The PDK used here is IHP SG13G2 with a modified .lib file: the timing, capacitance and power values were changed, while the .lef, .gds and wire RC files are unchanged. All results below are for the modified .lib, and differ from what the original PDK gives.

$ cat config.mk
export PLATFORM = ihp-sg13g2
export DESIGN_NAME = ema_channel_scheduler
export DESIGN_NICKNAME = d
export VERILOG_FILES = /design/src/rtl/ema_pkg.sv /design/src/rtl/ema_channel_scheduler_rr_arbiter.sv /design/src/rtl/ema_channel_scheduler.sv
export SDC_FILE = /design/constraint.sdc
export NUM_CORES = 1
export LEC_CHECK = 0
export BUFFER_PORTS_ARGS = -buffer_cell sg13g2_buf_2
export CORE_MARGIN = 25
export CORE_UTILIZATION = 51
export CTS_BUF_LIST = sg13g2_buf_4
export CTS_CLUSTER_SIZE = 8
export DETAILED_ROUTE_END_ITERATION = 12
export HOLD_SLACK_MARGIN = 0.03
export LIB_FILES = /design/modified/sg13g2_stdcell_typ_1p20V_25C.lib
export PLACE_DENSITY = 0.77
export SYNTH_ARGS = -nofsm -noshare
export SYNTH_HDL_FRONTEND = slang
export SYNTH_SLANG_ARGS = --single-unit
$ cat constraint.sdc
create_clock -name clk -period 5.4 [get_ports clk]
set_input_delay 1.35 -clock clk [delete_from_list [all_inputs] [get_ports clk]]
set_output_delay 1.35 -clock clk [all_outputs]
set_load 0.01 [all_outputs]
$ cat src/rtl/ema_pkg.sv
// rtl/ema_pkg.sv - ALU mode constants and FSM state encoding for the EMA channel scheduler.
package ema_pkg;

    localparam logic [1:0] ALU_IDLE = 2'd0;
    localparam logic [1:0] ALU_ADD  = 2'd1;
    localparam logic [1:0] ALU_MULT = 2'd2;

    typedef enum logic [2:0] {
        S_IDLE,
        S_XMUL,
        S_XWAIT,
        S_YMUL,
        S_YWAIT,
        S_SUM
    } state_t;

endpackage

$ cat src/rtl/ema_channel_scheduler_rr_arbiter.sv
// rtl/ema_channel_scheduler_rr_arbiter.sv - round-robin arbiter: search from ptr, one-hot grant plus winner index.
module rr_arbiter #(
    parameter int N  = 4,
    parameter int IW = 2
) (
    input  logic [N-1:0]  req,
    input  logic [IW-1:0] ptr,
    output logic [N-1:0]  grant,
    output logic [IW-1:0] idx,
    output logic          any
);

    logic [IW-1:0] c;

    always_comb begin
        grant = '0;
        idx   = '0;
        any   = 1'b0;
        c     = '0;
        for (int k = 0; k < N; k++) begin
            c = IW'((int'(ptr) + k) % N);
            if (!any && req[c]) begin
                any      = 1'b1;
                grant[c] = 1'b1;
                idx      = c;
            end
        end
    end

endmodule

$ cat src/rtl/ema_channel_scheduler.sv
// rtl/ema_channel_scheduler.sv - shares one multiply ALU across NCH EMA channels, round-robin.
// Optional ALU response timeout enabled by defining EMA_SCHED_TIMEOUT_EN.
module ema_channel_scheduler
    import ema_pkg::*;
#(
    parameter int NCH = 4,
    parameter int Win = 16,
    parameter int CHW = 2,
    parameter int TMO = 64
) (
    input  logic               clk,
    input  logic               rst,
    input  logic [NCH-1:0]     req_valid_i,
    output logic [NCH-1:0]     req_ready_o,
    input  logic [NCH*Win-1:0] x_i,
    input  logic [NCH*Win-1:0] alpha_i,
    output logic [1:0]         alu_mode_o,
    output logic [Win-1:0]     alu_op1_o,
    output logic [Win:0]       alu_op2_o,
    output logic               alu_valid_o,
    input  logic [2*Win-1:0]   alu_res_i,
    input  logic               alu_valid_i,
    output logic [Win-1:0]     y_o,
    output logic [CHW-1:0]     ch_o,
    output logic               valid_o,
    output logic               busy_o,
    output logic               err_o
);

    state_t         state;
    logic [Win-1:0] y_last [NCH];
    logic [Win-1:0] a_r, px, res_hi, y_sum, x_sel, a_sel;
    logic [CHW-1:0] ch_r, ptr, win_idx;
    logic [NCH-1:0] grant;
    logic           any, tmo_hit, unused_bits;

    rr_arbiter #(.N(NCH), .IW(CHW)) u_arb (
        .req   (req_valid_i),
        .ptr   (ptr),
        .grant (grant),
        .idx   (win_idx),
        .any   (any)
    );

    assign req_ready_o = (state == S_IDLE && !rst) ? grant : '0;
    assign busy_o      = (state != S_IDLE);
    assign x_sel       = x_i[win_idx*Win +: Win];
    assign a_sel       = alpha_i[win_idx*Win +: Win];
    // Q0.Win scaling: arithmetic >>> Win then truncation is just the upper half.
    assign res_hi      = alu_res_i[2*Win-1:Win];
    assign y_sum       = px + res_hi;
    assign unused_bits = ^{alu_res_i[Win-1:0], TMO[0]};

`ifdef EMA_SCHED_TIMEOUT_EN
    localparam int CW = $clog2(TMO) + 1;
    logic [CW-1:0] cnt;
    logic          waiting;

    assign waiting = (state == S_XWAIT) || (state == S_YWAIT);
    assign tmo_hit = waiting && (cnt == CW'(TMO - 1));

    // err_o is raised one edge early so it lines up with the last wait cycle.
    always_ff @(posedge clk) begin
        if (rst || !waiting) begin
            cnt   <= '0;
            err_o <= 1'b0;
        end else begin
            cnt   <= cnt + 1'b1;
            err_o <= (cnt == CW'(TMO - 2)) && !alu_valid_i;
        end
    end
`else
    assign tmo_hit = 1'b0;
    assign err_o   = 1'b0;
`endif

    always_ff @(posedge clk) begin
        if (rst) begin
            state       <= S_IDLE;
            ptr         <= '0;
            a_r         <= '0;
            ch_r        <= '0;
            px          <= '0;
            alu_mode_o  <= ALU_IDLE;
            alu_op1_o   <= '0;
            alu_op2_o   <= '0;
            alu_valid_o <= 1'b0;
            y_o         <= '0;
            ch_o        <= '0;
            valid_o     <= 1'b0;
            for (int c = 0; c < NCH; c++) y_last[c] <= '0;
        end else begin
            alu_valid_o <= 1'b0;
            alu_mode_o  <= ALU_IDLE;
            valid_o     <= 1'b0;
            case (state)
                S_IDLE: if (any) begin
                    a_r         <= a_sel;
                    ch_r        <= win_idx;
                    ptr         <= (win_idx == CHW'(NCH - 1)) ? '0 : win_idx + 1'b1;
                    alu_op1_o   <= x_sel;
                    alu_op2_o   <= {1'b0, a_sel};
                    alu_mode_o  <= ALU_MULT;
                    alu_valid_o <= 1'b1;
                    state       <= S_XMUL;
                end
                S_XMUL: state <= S_XWAIT;
                S_XWAIT: begin
                    if (tmo_hit) begin
                        state <= S_IDLE;
                    end else if (alu_valid_i) begin
                        px          <= res_hi;
                        alu_op1_o   <= y_last[ch_r];
                        alu_op2_o   <= {1'b0, ~a_r};
                        alu_mode_o  <= ALU_MULT;
                        alu_valid_o <= 1'b1;
                        state       <= S_YMUL;
                    end
                end
                S_YMUL: state <= S_YWAIT;
                S_YWAIT: begin
                    if (tmo_hit) begin
                        state <= S_IDLE;
                    end else if (alu_valid_i) begin
                        y_o          <= y_sum;
                        ch_o         <= ch_r;
                        valid_o      <= 1'b1;
                        y_last[ch_r] <= y_sum;
                        state        <= S_SUM;
                    end
                end
                S_SUM:   state <= S_IDLE;
                default: state <= S_IDLE;
            endcase
        end
    end

endmodule
$ cat ihp-sg13g2_excerpts/config.mk
# From ihp-sg13g2/config.mk (excerpt)
# A value set with ?= is a default, which the design's own settings replace.
export DONT_USE_CELLS += \
sg13g2_lgcp_1 \
sg13g2_sighold \
sg13g2_slgcp_1 \
sg13g2_dfrbp_2
export CORE_MARGIN ?= 17.5
export PLACE_DENSITY ?= 0.65
export MIN_ROUTING_LAYER    ?= Metal2
export MAX_ROUTING_LAYER    ?= Metal5
$ cat ihp-sg13g2_excerpts/tech.lef
# From ihp-sg13g2/lef/sg13g2_tech.lef (excerpt)
LAYER Metal1
  TYPE ROUTING ;
  DIRECTION HORIZONTAL ;
  PITCH 0.42 ;
  WIDTH 0.16 ;
END Metal1
LAYER Metal2
  TYPE ROUTING ;
  DIRECTION VERTICAL ;
  PITCH 0.48 ;
  WIDTH 0.20 ;
END Metal2
LAYER Metal3
  TYPE ROUTING ;
  DIRECTION HORIZONTAL ;
  PITCH 0.42 ;
  WIDTH 0.20 ;
END Metal3
LAYER Metal4
  TYPE ROUTING ;
  DIRECTION VERTICAL ;
  PITCH 0.48 ;
  WIDTH 0.20 ;
END Metal4
LAYER Metal5
  TYPE ROUTING ;
  DIRECTION HORIZONTAL ;
  PITCH 0.42 ;
  WIDTH 0.20 ;
END Metal5
# From ihp-sg13g2/lef/sg13g2_stdcell.lef (excerpt)
SITE CoreSite
  CLASS CORE ;
  SIZE 0.48 BY 3.78 ;
END CoreSite
$ cat ihp-sg13g2_excerpts/setRC.tcl
# From ihp-sg13g2/setRC.tcl (excerpt)
# kohm/um and pF/um, for estimates until the routed wires are extracted.
set_layer_rc -layer Metal2 -resistance 2.53519E-03 -capacitance 1.69121E-04
set_layer_rc -layer Metal3 -resistance 1.54329E-03 -capacitance 1.82832E-04
set_layer_rc -layer Metal4 -resistance 6.31424E-04 -capacitance 1.66454E-04
set_layer_rc -layer Metal5 -resistance 6.84051E-04 -capacitance 8.57431E-05
set_wire_rc -signal -resistance 2.07259E-03 -capacitance 1.73072E-04
set_wire_rc -clock -resistance 2.48603E-03 -capacitance 1.44812E-04
$ cat ihp-sg13g2_excerpts/modified/cells.lib
/* modified .lib: these are not the original PDK's values */
/* An excerpt, not the whole library; the values are the modified ones that the flow read. Cells:
   for some kinds of gate, the type with the most total area after synthesis (run 1). Some cells of
   the worst setup path after layout (run 1) are included. Delay tables are given for some arcs of
   that path, cut to the rows and columns near its slews and loads. Where several tables fit an
   arc's edges, the slowest sets its delay; tables that set no delay on this path are left out. The
   other tables are samples, cut to their first index points. Everything else is left out. */
/* /design/modified/sg13g2_stdcell_typ_1p20V_25C.lib (modified) */
library (sg13g2_stdcell_typ_1p20V_25C) {
  delay_model : table_lookup;
  capacitive_load_unit (1,pf);
  leakage_power_unit : "1pW";
  time_unit : "1ns";
  voltage_unit : "1V";
  input_threshold_pct_fall : 50;
  input_threshold_pct_rise : 50;
  nom_voltage : 1.2;
  output_threshold_pct_fall : 50;
  output_threshold_pct_rise : 50;
  slew_lower_threshold_pct_fall : 20;
  slew_lower_threshold_pct_rise : 20;
  slew_upper_threshold_pct_fall : 80;
  slew_upper_threshold_pct_rise : 80;
  power_lut_template (POWER_7x7ds1) {
    variable_1 : input_transition_time;
    variable_2 : total_output_net_capacitance;
  }
  lu_table_template (TIMING_DELAY_7x7ds1) {
    variable_1 : input_net_transition;
    variable_2 : total_output_net_capacitance;
  }
  power_lut_template (passive_POWER_7x1ds1) {
    variable_1 : input_transition_time;
  }
  cell (sg13g2_a221oi_1) {
    area : 14.5152;
    cell_leakage_power : 71.0352;
    pin (Y) {
      direction : "output";
      function : "!((A1*A2)+(B1*B2)+C1)";
      timing () {
        related_pin : "B1";
        timing_sense : negative_unate;
        timing_type : combinational;
        when : "(A1 * !A2 * B2 * !C1)";
        cell_rise (TIMING_DELAY_7x7ds1) {
          index_1 ("0.0186, 0.0966, 0.174");
          index_2 ("0.001, 0.0234");
          values ( \
            "0.121203, 0.376215", \
            "0.155073, 0.413957", \
            "0.179814, 0.446935" \
          );
        }
      }
    }
    pin (A1) {
      direction : "input";
      capacitance : 0.00255123;
      rise_capacitance : 0.00252947;
      fall_capacitance : 0.00257299;
    }
    pin (A2) {
      direction : "input";
      capacitance : 0.00258212;
      rise_capacitance : 0.00262365;
      fall_capacitance : 0.0025406;
    }
    pin (B1) {
      direction : "input";
      capacitance : 0.0025151;
      rise_capacitance : 0.00250794;
      fall_capacitance : 0.00252225;
    }
    pin (B2) {
      direction : "input";
      capacitance : 0.00259771;
      rise_capacitance : 0.00265331;
      fall_capacitance : 0.00254211;
    }
    pin (C1) {
      direction : "input";
      capacitance : 0.00245607;
      rise_capacitance : 0.0025227;
      fall_capacitance : 0.00238945;
    }
  }
  cell (sg13g2_and2_1) {
    area : 9.072;
    cell_leakage_power : 83.9421;
    pin (X) {
      direction : "output";
      function : "(A*B)";
      timing () {
        related_pin : "A";
        timing_sense : positive_unate;
        timing_type : combinational;
        cell_rise (TIMING_DELAY_7x7ds1) {
          index_1 ("0.0186, 0.0966, 0.174");
          index_2 ("0.001, 0.0234");
          values ( \
            "0.0775681, 0.158046", \
            "0.11523, 0.196847", \
            "0.139945, 0.222528" \
          );
        }
      }
    }
    pin (A) {
      direction : "input";
      capacitance : 0.00233916;
      rise_capacitance : 0.00234082;
      fall_capacitance : 0.00233748;
    }
    pin (B) {
      direction : "input";
      capacitance : 0.00233323;
      rise_capacitance : 0.00238234;
      fall_capacitance : 0.00228412;
    }
  }
  cell (sg13g2_buf_1) {
    area : 7.2576;
    cell_leakage_power : 102.595;
    pin (X) {
      direction : "output";
      function : "A";
    }
    pin (A) {
      direction : "input";
      capacitance : 0.00242183;
      rise_capacitance : 0.00245322;
      fall_capacitance : 0.00239043;
    }
  }
  cell (sg13g2_buf_2) {
    area : 9.072;
    pin (X) {
      direction : "output";
      function : "A";
      timing () {
        related_pin : "A";
        timing_sense : positive_unate;
        timing_type : combinational;
        cell_rise (TIMING_DELAY_7x7ds1) {
          index_1 ("0.0966, 0.174");
          index_2 ("0.001, 0.0468");
          values ( \
            "0.0897681, 0.158134", \
            "0.113024, 0.182812" \
          );
        }
        cell_fall (TIMING_DELAY_7x7ds1) {
          index_1 ("0.0186, 0.0966");
          index_2 ("0.001, 0.0468");
          values ( \
            "0.0586058, 0.117665", \
            "0.0934356, 0.153743" \
          );
        }
      }
    }
    pin (A) {
      direction : "input";
      capacitance : 0.00280261;
      rise_capacitance : 0.00284941;
      fall_capacitance : 0.00275581;
    }
  }
  cell (sg13g2_dfrbpq_1) {
    area : 48.9888;
    cell_leakage_power : 270.573;
    pin (Q) {
      direction : "output";
      function : "IQ";
      timing () {
        related_pin : "CLK";
        timing_sense : non_unate;
        timing_type : rising_edge;
        cell_rise (TIMING_DELAY_7x7ds1) {
          index_1 ("0.0186, 0.0966");
          index_2 ("0.001, 0.0234, 0.039");
          values ( \
            "0.15006, 0.212694, 0.254277", \
            "0.186128, 0.249314, 0.291009" \
          );
        }
      }
    }
    pin (CLK) {
      direction : "input";
      capacitance : 0.00301895;
      rise_capacitance : 0.00323659;
      fall_capacitance : 0.00276504;
      internal_power () {
        rise_power (passive_POWER_7x1ds1) {
          index_1 ("0.0186, 0.0966");
          values ( \
            "0.0101631, 0.00980766" \
          );
        }
      }
    }
    pin (D) {
      direction : "input";
      capacitance : 0.00154739;
      rise_capacitance : 0.00153639;
      fall_capacitance : 0.00155839;
    }
    pin (RESET_B) {
      direction : "input";
      capacitance : 0.00554446;
      rise_capacitance : 0.00555528;
      fall_capacitance : 0.00553543;
    }
    ff (IQ,IQN) {
      clear : "RESET_B'";
      clocked_on : "CLK";
      next_state : "D";
    }
  }
  cell (sg13g2_inv_1) {
    area : 5.4432;
    cell_leakage_power : 45.9923;
    pin (Y) {
      direction : "output";
      function : "!(A)";
      timing () {
        related_pin : "A";
        timing_sense : negative_unate;
        timing_type : combinational;
        cell_fall (TIMING_DELAY_7x7ds1) {
          index_1 ("0.174, 0.3294, 0.6408");
          index_2 ("0.0234, 0.039");
          values ( \
            "0.157971, 0.204019", \
            "0.210954, 0.270356", \
            "0.289216, 0.369703" \
          );
        }
      }
    }
    pin (A) {
      direction : "input";
      capacitance : 0.00289612;
      rise_capacitance : 0.00294839;
      fall_capacitance : 0.00284387;
    }
  }
  cell (sg13g2_mux4_1) {
    area : 38.1024;
    cell_leakage_power : 297.584;
    pin (X) {
      direction : "output";
      function : "(A0*(!S0*!S1))+(A1*(S0*!S1))+(A2*(!S0*S1))+(A3*(S0*S1))";
      timing () {
        related_pin : "A0";
        timing_sense : positive_unate;
        timing_type : combinational;
        cell_rise (TIMING_DELAY_7x7ds1) {
          index_1 ("0.0186, 0.0966");
          index_2 ("0.001, 0.0234");
          values ( \
            "0.184241, 0.291015", \
            "0.228398, 0.335352" \
          );
        }
      }
      internal_power () {
        related_pin : "S1";
        rise_power (POWER_7x7ds1) {
          index_1 ("0.0186, 0.0966");
          index_2 ("0.001, 0.0234, 0.039");
          values ( \
            "0.00944432, 0.0098243, 0.00988234", \
            "0.00981693, 0.0102772, 0.0103074" \
          );
        }
      }
    }
    pin (A0) {
      direction : "input";
      capacitance : 0.00214245;
      rise_capacitance : 0.00217593;
      fall_capacitance : 0.00210897;
    }
    pin (A1) {
      direction : "input";
      capacitance : 0.002125;
      rise_capacitance : 0.00215642;
      fall_capacitance : 0.00209358;
    }
    pin (A2) {
      direction : "input";
      capacitance : 0.00214141;
      rise_capacitance : 0.00217356;
      fall_capacitance : 0.00210926;
    }
    pin (A3) {
      direction : "input";
      capacitance : 0.00218896;
      rise_capacitance : 0.00222021;
      fall_capacitance : 0.00215771;
    }
    pin (S0) {
      direction : "input";
      capacitance : 0.00635156;
      rise_capacitance : 0.00756961;
      fall_capacitance : 0.00513351;
    }
    pin (S1) {
      direction : "input";
      capacitance : 0.0038639;
      rise_capacitance : 0.00390644;
      fall_capacitance : 0.00382136;
    }
  }
  cell (sg13g2_nand2_1) {
    area : 7.2576;
    cell_leakage_power : 41.4353;
    pin (Y) {
      direction : "output";
      function : "!(A*B)";
      timing () {
        related_pin : "A";
        timing_sense : negative_unate;
        timing_type : combinational;
        cell_rise (TIMING_DELAY_7x7ds1) {
          index_1 ("0.0186, 0.0966, 0.174");
          index_2 ("0.001, 0.0234");
          values ( \
            "0.020219, 0.0773057", \
            "0.038898, 0.115267", \
            "0.0482196, 0.145344" \
          );
        }
      }
      internal_power () {
        related_pin : "B";
        rise_power (POWER_7x7ds1) {
          index_1 ("0.0186, 0.0966, 0.174");
          index_2 ("0.001, 0.0234");
          values ( \
            "0.00180306, 0.00193944", \
            "0.00166205, 0.00181361", \
            "0.00176959, 0.00175661" \
          );
        }
      }
    }
    pin (A) {
      direction : "input";
      capacitance : 0.00303023;
      rise_capacitance : 0.00307402;
      fall_capacitance : 0.00298643;
    }
    pin (B) {
      direction : "input";
      capacitance : 0.00312703;
      rise_capacitance : 0.00325083;
      fall_capacitance : 0.00300321;
    }
  }
  cell (sg13g2_nor2_1) {
    area : 7.2576;
    cell_leakage_power : 58.8757;
    pin (Y) {
      direction : "output";
      function : "!(A+B)";
    }
    pin (A) {
      direction : "input";
      capacitance : 0.00258458;
      rise_capacitance : 0.00256035;
      fall_capacitance : 0.0026088;
    }
    pin (B) {
      direction : "input";
      capacitance : 0.0024812;
      rise_capacitance : 0.00254385;
      fall_capacitance : 0.00241854;
    }
  }
  cell (sg13g2_nor3_1) {
    area : 9.072;
    pin (Y) {
      direction : "output";
      function : "!(A+B+C)";
      timing () {
        related_pin : "C";
        timing_sense : negative_unate;
        timing_type : combinational;
        cell_rise (TIMING_DELAY_7x7ds1) {
          index_1 ("0.0186, 0.0966, 0.174");
          index_2 ("0.001, 0.0234, 0.039");
          values ( \
            "0.0511221, 0.23799, 0.365041", \
            "0.074333, 0.265348, 0.392897", \
            "0.0896499, 0.293552, 0.42081" \
          );
        }
      }
    }
    pin (A) {
      direction : "input";
      capacitance : 0.00255933;
      rise_capacitance : 0.00252461;
      fall_capacitance : 0.00259405;
    }
    pin (B) {
      direction : "input";
      capacitance : 0.00256892;
      rise_capacitance : 0.00256075;
      fall_capacitance : 0.0025771;
    }
    pin (C) {
      direction : "input";
      capacitance : 0.00246395;
      rise_capacitance : 0.00252975;
      fall_capacitance : 0.00239814;
    }
  }
  cell (sg13g2_o21ai_1) {
    area : 9.072;
    cell_leakage_power : 63.32;
    pin (Y) {
      direction : "output";
      function : "!((A1+A2)*B1)";
      timing () {
        related_pin : "A2";
        timing_sense : negative_unate;
        timing_type : combinational;
        cell_fall (TIMING_DELAY_7x7ds1) {
          index_1 ("0.0186, 0.0966, 0.174");
          index_2 ("0.001, 0.0234");
          values ( \
            "0.0342105, 0.116296", \
            "0.0544321, 0.146805", \
            "0.065486, 0.171957" \
          );
        }
      }
    }
    pin (A1) {
      direction : "input";
      capacitance : 0.00259609;
      rise_capacitance : 0.00266742;
      fall_capacitance : 0.00252477;
    }
    pin (A2) {
      direction : "input";
      capacitance : 0.00257226;
      rise_capacitance : 0.00271621;
      fall_capacitance : 0.00242832;
    }
    pin (B1) {
      direction : "input";
      capacitance : 0.00247142;
      rise_capacitance : 0.00254071;
      fall_capacitance : 0.00240212;
    }
  }
  cell (sg13g2_or2_1) {
    area : 9.072;
    cell_leakage_power : 74.6817;
    pin (X) {
      direction : "output";
      function : "(A+B)";
      timing () {
        related_pin : "A";
        timing_sense : positive_unate;
        timing_type : combinational;
        cell_rise (TIMING_DELAY_7x7ds1) {
          index_1 ("0.0186, 0.0966");
          index_2 ("0.001, 0.0234");
          values ( \
            "0.054112, 0.117447", \
            "0.0897892, 0.153627" \
          );
        }
      }
    }
    pin (A) {
      direction : "input";
      capacitance : 0.00278969;
      rise_capacitance : 0.00277901;
      fall_capacitance : 0.00280035;
    }
    pin (B) {
      direction : "input";
      capacitance : 0.00259575;
      rise_capacitance : 0.00265432;
      fall_capacitance : 0.00253716;
    }
  }
  cell (sg13g2_tiehi) {
    area : 7.2576;
    cell_leakage_power : 38.3236;
    pin (L_HI) {
      direction : "output";
      function : "1";
    }
  }
  cell (sg13g2_xnor2_1) {
    area : 14.5152;
    cell_leakage_power : 167.5;
    pin (Y) {
      direction : "output";
      function : "!(A^B)";
      timing () {
        related_pin : "A";
        timing_sense : non_unate;
        timing_type : combinational;
        cell_rise (TIMING_DELAY_7x7ds1) {
          index_1 ("0.0186, 0.0966");
          index_2 ("0.001, 0.0234, 0.039");
          values ( \
            "0.0902975, 0.309449, 0.458736", \
            "0.136017, 0.362848, 0.512739" \
          );
        }
      }
    }
    pin (A) {
      direction : "input";
      capacitance : 0.00505961;
      rise_capacitance : 0.00508948;
      fall_capacitance : 0.00502974;
    }
    pin (B) {
      direction : "input";
      capacitance : 0.00457948;
      rise_capacitance : 0.00459865;
      fall_capacitance : 0.00456031;
    }
  }
}
# results with the modified .lib
# Use of the excerpt's cells after synthesis (run 1)
# cell count total_area_um2
set synth_cells_by_type {}
lappend synth_cells_by_type {dfrbpq_1 157 7691.2}
lappend synth_cells_by_type {mux4_1 48 1828.9}
lappend synth_cells_by_type {nand2_1 171 1241.0}
lappend synth_cells_by_type {nor2_1 96 696.7}
lappend synth_cells_by_type {o21ai_1 73 662.3}
lappend synth_cells_by_type {buf_1 86 624.2}
lappend synth_cells_by_type {a221oi_1 39 566.1}
lappend synth_cells_by_type {nor3_1 48 435.5}
lappend synth_cells_by_type {xnor2_1 28 406.4}
lappend synth_cells_by_type {inv_1 25 136.1}
lappend synth_cells_by_type {and2_1 11 99.8}
lappend synth_cells_by_type {buf_2 11 99.8}
lappend synth_cells_by_type {or2_1 5 45.4}
lappend synth_cells_by_type {tiehi 1 7.3}
lappend synth_cells_by_type {{other types (21)} 172 1795.7}
lappend synth_cells_by_type {{all cells} 971 16336.3}

# Worst setup path after layout (run 1), arc by arc
# With extracted wires. A load is pins plus wire; the timer also models wire resistance, so a delay can differ from the table's value at that load.
dict set report layout_launch {
  path_kind {input -> output}
  port_arrival_ns 1.3500
}
# cell pins edges wire_delay_in_ns in_slew_ns fanout output_load_pF cell_delay_ns t_out_ns
set layout_path_arcs {}
lappend layout_path_arcs {buf_2 {A to X} {fall to fall} 0.0003 0.0006 3 0.0101 0.0622 1.4124}
lappend layout_path_arcs {inv_1 {A to Y} {fall to rise} 0.0001 0.0262 5 0.0206 0.0838 1.4963}
lappend layout_path_arcs {o21ai_1 {A2 to Y} {rise to fall} 0.0002 0.0935 1 0.0034 0.0633 1.5599}
lappend layout_path_arcs {a221oi_1 {B1 to Y} {fall to rise} 0.0000 0.0418 3 0.0130 0.2680 1.8279}
lappend layout_path_arcs {inv_1 {A to Y} {rise to fall} 0.0002 0.2812 6 0.0351 0.2353 2.0634}
lappend layout_path_arcs {nor3_1 {C to Y} {fall to rise} 0.0006 0.1737 1 0.0042 0.1192 2.1831}
lappend layout_path_arcs {buf_2 {A to X} {rise to rise} 0.0000 0.1086 1 0.0238 0.1272 2.3104}
dict set report layout_capture {
  arrival_time_ns 2.3110
  t_required_ns 4.0500
  path_slack_ns 1.7390
}

# results with the modified .lib
==> run_results.csv, run 1 <==
group,metric,value,unit
cts,max-clock-path-buffers,3,
worst_setup_path,cp.buffers_inverters,4,
routing,drt-pass1-iter-count,5,
die,die_area,52400,sq um
worst_setup_path,cp_slowest_cell,"a221oi_1",
cells_and_area,fin_area,20000,sq um
routing,drt-metal2-wl,19800,um
global_route,use_metal3,14.6,%
sta,min_period,3.66,ns
placed_design,hpwl,30800,um
worst_setup_path,cp-start-kind,"input pin",
routing,wire_per_inst,27.1,um
logic_synthesis,synth.most_common_cell,"nand2_1",
logic_synthesis,synthCells,971,
logic_synthesis,yosysSeqAreaShare,47.1,%
cells_and_area,multi_input_comb_area,7730,sq um
global_route,metal2_usage,23.2,%
worst_setup_path,critPathCaptureType,"output port",
sta,setup_viol,0,
sta,hold_viol,0,
sta,max_freq,273,MHz
worst_setup_path,crit_end,"req_ready_o[3]",
die,nWellTaps,0,
cts,cts_setup_buffers,0,
die,coreArea,31000,sq um
cts,root_buffer,"buf_4",
worst_setup_path,cp.depth,7,
worst_setup_path,critPathLaunch,"req_valid_i[0]",
pwr,power_frac_seq,48.7,%
worst_setup_path,crit_path_max_incr_delay,0.27,ns
routing,wl_metal3,16500,um
pwr,switching_share,24.0,%
pwr,peakVddDrop,2.85,mV
worst_setup_path,crit_fanout,6,
cells_and_area,fin_nets,1543,
cts,cts_resized,0,
worst_setup_path,crit_chain,"buf_2 > inv_1 > o21ai_1 > a221oi_1 > inv_1 > nor3_1 > buf_2",
global_route,grt-ovfl-total,0,
routing,vias_per_cell,5.74,
worst_setup_path,crit_family,"buffers and inverters",
cts,clock-sinks,157,
sta,drv_fanout,1,
routing,num_vias,7906,
run_status,violations,"max-fanout violations",
pwr,p_comb_share,30.9,%
sta,slew-limit-headroom,74.7,%
sta,tightest_slew,0.634,ns
cts,h-tree-depth,5,
cells_and_area,fillers,1596,
sta,rsz0062_at_grt,"false",
pwr,cell_internal_pwr,2.72,mW
logic_synthesis,netlist_area,16300,sq um
die,start_util,52.8,%
cts,insertion_delay,0.38,ns
sta,slew_violations,0,
die,dieHeight,229,um
cts,cts_buffers,49,
logic_synthesis,synth_commonest_cells,"nand2_1 (171), dfrbpq_1 (157), nor2_1 (96)",
placed_design,dp_slack,1.68,ns
placed_design,placed_cell_area,19200,sq um
sta,setup_ws,1.74,ns
pwr,p_per_area,179,nW/um^2
worst_setup_path,r2r_cells,11,
worst_setup_path,worstPathArrival,2.31,ns
global_route,grtUsageTotal,9.28,%
sta,finalCritPeriodShare,67.8,%
placed_design,gp_congestion,0.618,
hold_path,min_path_type,"flip-flop to flip-flop",
cells_and_area,synthToLayoutAreaGrowth,22.2,%
routing,drt_iter0_markers,445,
run_status,status,"finished, violations left",
die,ios,228,
global_route,busiest_layer,"Metal2",
pwr,p_clk_share,20.4,%
logic_synthesis,synth.distinct_cells,35,
worst_setup_path,worst-setup-path-type,"input pin to output port",
routing,dr_wl_metal4,951,um
sta,hold_slack,0.269,ns
global_route,grtUsagemetal4,0.228,%
cells_and_area,regArea,7690,sq um
logic_synthesis,yosysWarnings,1,
pwr,p_leak,518,nW
routing,drc,0,
cts,cts-hold-fix-buffers,0,
logic_synthesis,avgSynthCellArea,16.8,sq um
die,rows,46,
global_route,grt_pass1_wl,56000,um
global_route,grt_max_degree,17,
cells_and_area,drive_gt1_share,19.0,%
logic_synthesis,synth-seq-cells,157,
cts,cts_tree,"done",
cells_and_area,n_antenna_cell,0,
logic_synthesis,synthFlopType,"dfrbpq_1",
worst_setup_path,rrSetupSlack,2.83,ns
routing,antenna_left,0,
hold_path,hold_depth,2,
sta,fin_setup_tns,0,ns
logic_synthesis,yosys.area.top_type,"dfrbpq_1",
logic_synthesis,yosys-top-cells-area,"dfrbpq_1 (47%), mux4_1 (11%), nand2_1 (7.6%), nor2_1 (4.3%), o21ai_1 (4.1%)",
cts,clk_pin_slew_worst_paths,0.04,ns
pwr,netSwitchingPower,0.857,mW
global_route,first_global_vias,8069,
die,dieWidth,229,um
routing,totalWireLength,37300,um
global_route,grt_antenna_before_repair,0,
sta,worst_clock_skew,0.0122,ns
logic_synthesis,yosysTopAreaCellShare,47.1,%
placed_design,io_buffers,208,
run,drv_cap,0,
worst_setup_path,r2r-end,"alu_op1_o[15]$_SDFFE_PP0P_",
worst_setup_path,timing.rr.start,"ptr[1]$_SDFFE_PP0P_",
worst_setup_path,crit_required,4.05,ns
area by class of cell:
cell class	count	share of cell area [%]
Tie cell	160	5.82
Multi-Input combinational cell	687	38.7
Clock buffer	49	3.56
Sequential cell	157	38.5
Inverter	25	0.681
Timing Repair Buffer	296	12.6
Clock inverter	3	0.0818
metal layers:
layer	part of all wire [%]	vias to the layer above
Metal1	-	4230
Metal2	53	3521
Metal3	44	153
Metal4	2.5	2
Metal5	0.080	-
tightest hold or removal path, delay by kind of cell (launching register included):
family           cells  cell delay [ns]
flip-flops           1             0.18
AND/OR/NAND/NOR      1             0.03
AO/OA/AOI/OAI        1             0.03
power groups by stage:
stage / sequential, mW / combinational [mW] / clock [mW]
after global placement: 1.75 / 1.09 / 0
after floorplan: 1.75 / 0.776 / 0
final: 1.74 / 1.10 / 0.730
after global routing: 1.75 / 1.20 / 0.792
after detailed placement: 1.76 / 1.10 / 0
after CTS: 1.74 / 1.11 / 0.736
worst min-delay path by stage:
stage | start | end | slack (ns)
6_report | y_last[3][4]$_DFFE_PP_ | y_last[3][4]$_DFFE_PP_ | 0.27
5_1_grt | y_last[3][4]$_DFFE_PP_ | y_last[3][4]$_DFFE_PP_ | 0.28
3_3_place_gp | y_last[3][4]$_DFFE_PP_ | y_last[3][4]$_DFFE_PP_ | 0.25
4_1_cts | y_last[3][4]$_DFFE_PP_ | y_last[3][4]$_DFFE_PP_ | 0.27
3_5_place_dp | y_last[3][4]$_DFFE_PP_ | y_last[3][4]$_DFFE_PP_ | 0.26
2_1_floorplan | y_last[3][14]$_DFFE_PP_ | y_last[3][14]$_DFFE_PP_ | 0.24
state kept, by name, indices dropped and copies added (netlist names), named ones only:
signal and flops:
alu_op1_o 16, valid_o 1, ptr 2, a_r 16
ch_o 2, ch_r 2, alu_mode_o 1, alu_op2_o 16
px 16, y_o 16, y_last 64, state 3
cell usage in the layout, fill, tap and decap left out, drive strengths merged, types with 7 or more instances in the layout:
| cell | count |
|---|---|
| a21o | 8 |
| a21oi | 62 |
| a221oi | 39 |
| a22oi | 14 |
| and2 | 12 |
| buf | 345 |
| dfrbpq | 157 |
| inv | 28 |
| mux4 | 48 |
| nand2 | 171 |
| nand3 | 26 |
| nor2 | 96 |
| nor2b | 20 |
| nor3 | 48 |
| nor4 | 7 |
| o21ai | 73 |
| tiehi | 157 |
| xnor2 | 28 |
cell families after synthesis:
logic type,count (synthesis),share of synthesized area (%)
DFF,157,47.1
and+or+nand+nor,407,20.3
AOI/OAI and AO/OA,196,12.5
other,2,0.0889
buffers and inverters,125,5.53
muxes,53,11.8
xor gates and xnor gates,31,2.75
metrics by stage:
stage               util, %  instances  total power, mW
floorplan                 -       1129             2.53
global placement       62.1       1325             2.84
detailed placement     62.1       1325             2.86
CTS                    64.5       1377             3.58
global route           64.5       1377             3.74
finish                 64.5       1377             3.57
(Power assumes the default switching activity.)
==> inputs of run 2 (changes only) <==
clock period = 3.85 ns   (was 5.4 ns; I/O delays follow)
# results with the modified .lib
==> run_results.csv, run 2 (synthesized netlist as in run 1, its figures left out) <==
group,metric,value,unit
worst_setup_path,crit_fanout,6,
worst_setup_path,cp-start-kind,"input pin",
die,dieWidth,229,um
cells_and_area,largest_register,"y_last",
worst_setup_path,critPathCaptureType,"output port",
global_route,grt_antenna_before_repair,0,
sta,hold_slack,0.269,ns
cts,insertion_delay,0.38,ns
die,rows,46,
sta,slew_violations,0,
cts,clk_pin_slew_worst_paths,0.04,ns
pwr,p_per_area,251,nW/um^2
routing,drt_iter0_markers,534,
die,nWellTaps,0,
sta,worst_clock_skew,0.00885,ns
placed_design,dpl.cell_count,1328,
cells_and_area,fin_nets,1546,
run_status,status,"finished, violations left",
sta,max_freq,332,MHz
cells_and_area,n_antenna_cell,0,
worst_setup_path,worstPathArrival,2.05,ns
placed_design,gp_congestion,0.617,
cells_and_area,fillers,1578,
cells_and_area,final_common_cell,"buf_2",
worst_setup_path,cp_slowest_cell,"a221oi_1",
global_route,grt_pass1_wl,56100,um
cts,cts-hold-fix-buffers,0,
placed_design,io_buffers,208,
routing,drt-pass1-iter-count,5,
die,ios,228,
cts,h-tree-depth,5,
sta,hold_viol,0,
routing,totalWireLength,37700,um
routing,num_vias,7969,
routing,antenna_left,0,
cells_and_area,final_util,64.6,%
cells_and_area,largest_reg_flops,64,
cts,cts_resized,0,
worst_setup_path,crit_path_max_incr_delay,0.38,ns
sta,setup_viol,0,
worst_setup_path,worst-setup-path-type,"input pin to output port",
pwr,peakVddDrop,5.79,mV
die,coreArea,31000,sq um
cells_and_area,synthToLayoutAreaGrowth,22.4,%
sta,min_period,3.01,ns
worst_setup_path,crit_chain,"buf_2 > inv_1 > o21ai_1 > a221oi_1 > inv_1 > nor3_1 > buf_2",
cts,cts_setup_buffers,0,
die,die_area,52400,sq um
run_status,violations,"max-fanout violations",
cells_and_area,final_cell_mix,"buf_2 (208), nand2_1 (171), dfrbpq_1 (157), tiehi (157), nor2_1 (96)",
cells_and_area,stdcell_count,1380,
hold_path,min_path_type,"flip-flop to flip-flop",
sta,fin_setup_tns,0,ns
cts,cts_buffers,49,
cells_and_area,drive_gt1_share,19.0,%
pwr,p_leak,519,nW
cts,cts_tree,"done",
cts,max-clock-path-buffers,3,
cts,clock-sinks,157,
die,dieHeight,229,um
sta,finalCritPeriodShare,78.2,%
sta,drv_fanout,1,
sta,slew-limit-headroom,75.3,%
sta,tightest_slew,0.620,ns
routing,vias_per_cell,5.77,
global_route,grt-ovfl-total,0,
placed_design,hpwl,31100,um
routing,wire_per_inst,27.3,um
cells_and_area,regArea,7690,sq um
worst_setup_path,crit_required,2.89,ns
global_route,grt_max_degree,17,
global_route,grtUsageTotal,9.33,%
routing,drc,0,
cts,root_buffer,"buf_4",
run,drv_cap,0,
global_route,first_global_vias,8035,
sta,rsz0062_at_grt,"false",
die,start_util,52.8,%
cells_and_area,multi_input_comb_area,7730,sq um
-- run 2: metal layers --
| layer | share of wire, % | wire, um | up-vias | track usage, % |
|---|---|---|---|---|
| Metal3 | 44 | 16600 | 181 | 14.7 |
| Metal2 | 53 | 20000 | 3556 | 23.4 |
| Metal4 | 2.8 | 1070 | 5 | 0.0927 |
| Metal5 | 0.11 | 42 | - | 0 |
| Metal1 | - | - | 4227 | - |
-- run 2: stage by stage --
step | instance area [sq um] | setup WS, ns | power (mW)
5_1_grt | 20000 | 0.677 | 5.25
3_5_place_dp | 19300 | 0.499 | 4.02
3_3_place_gp | 19300 | 0.582 | 3.99
2_1_floorplan | 17500 | 1.10 | 3.54
4_1_cts | 20000 | 0.876 | 5.03
6_report | 20000 | 0.839 | 5.02
-- run 2: area by class of cell --
cell class / instances / share of cell area [%]
Multi-Input combinational cell: 687 / 38.7
Timing Repair Buffer: 299 / 12.7
Clock buffer: 49 / 3.56
Sequential cell: 157 / 38.5
Clock inverter: 3 / 0.0817
Tie cell: 160 / 5.81
Inverter: 25 / 0.681
-- run 2: path summary, 6_finish.rpt --
kind,start,to,slack (ns),cells after the start
worst max-delay path,req_valid_i[0],req_ready_o[3],0.84,7
worst min-delay path,y_last[1][14]$_SDFFCE_PN0P_,y_last[1][14]$_SDFFCE_PN0P_,0.27,2
worst max register to register,px[0]$_SDFFE_PP0P_,y_o[13]$_SDFFE_PP0P_,1.34,10
worst min register to register,y_last[1][14]$_SDFFCE_PN0P_,y_last[1][14]$_SDFFCE_PN0P_,0.27,2
-- run 2: critical path, delay by kind of cell --
family	cells	cell delay, ns
buffers and inverters	4	0.52
AOI/OAI and AO/OA	2	0.45
and+or+nand+nor	1	0.12
-- run 2: report_power, final --
| part | switching [mW] | total [mW] | internal [mW] |
|---|---|---|---|
| clock network | 0.431 | 1.02 | 0.593 |
| registers | 0.0963 | 2.44 | 2.34 |
| logic | 0.682 | 1.56 | 0.877 |
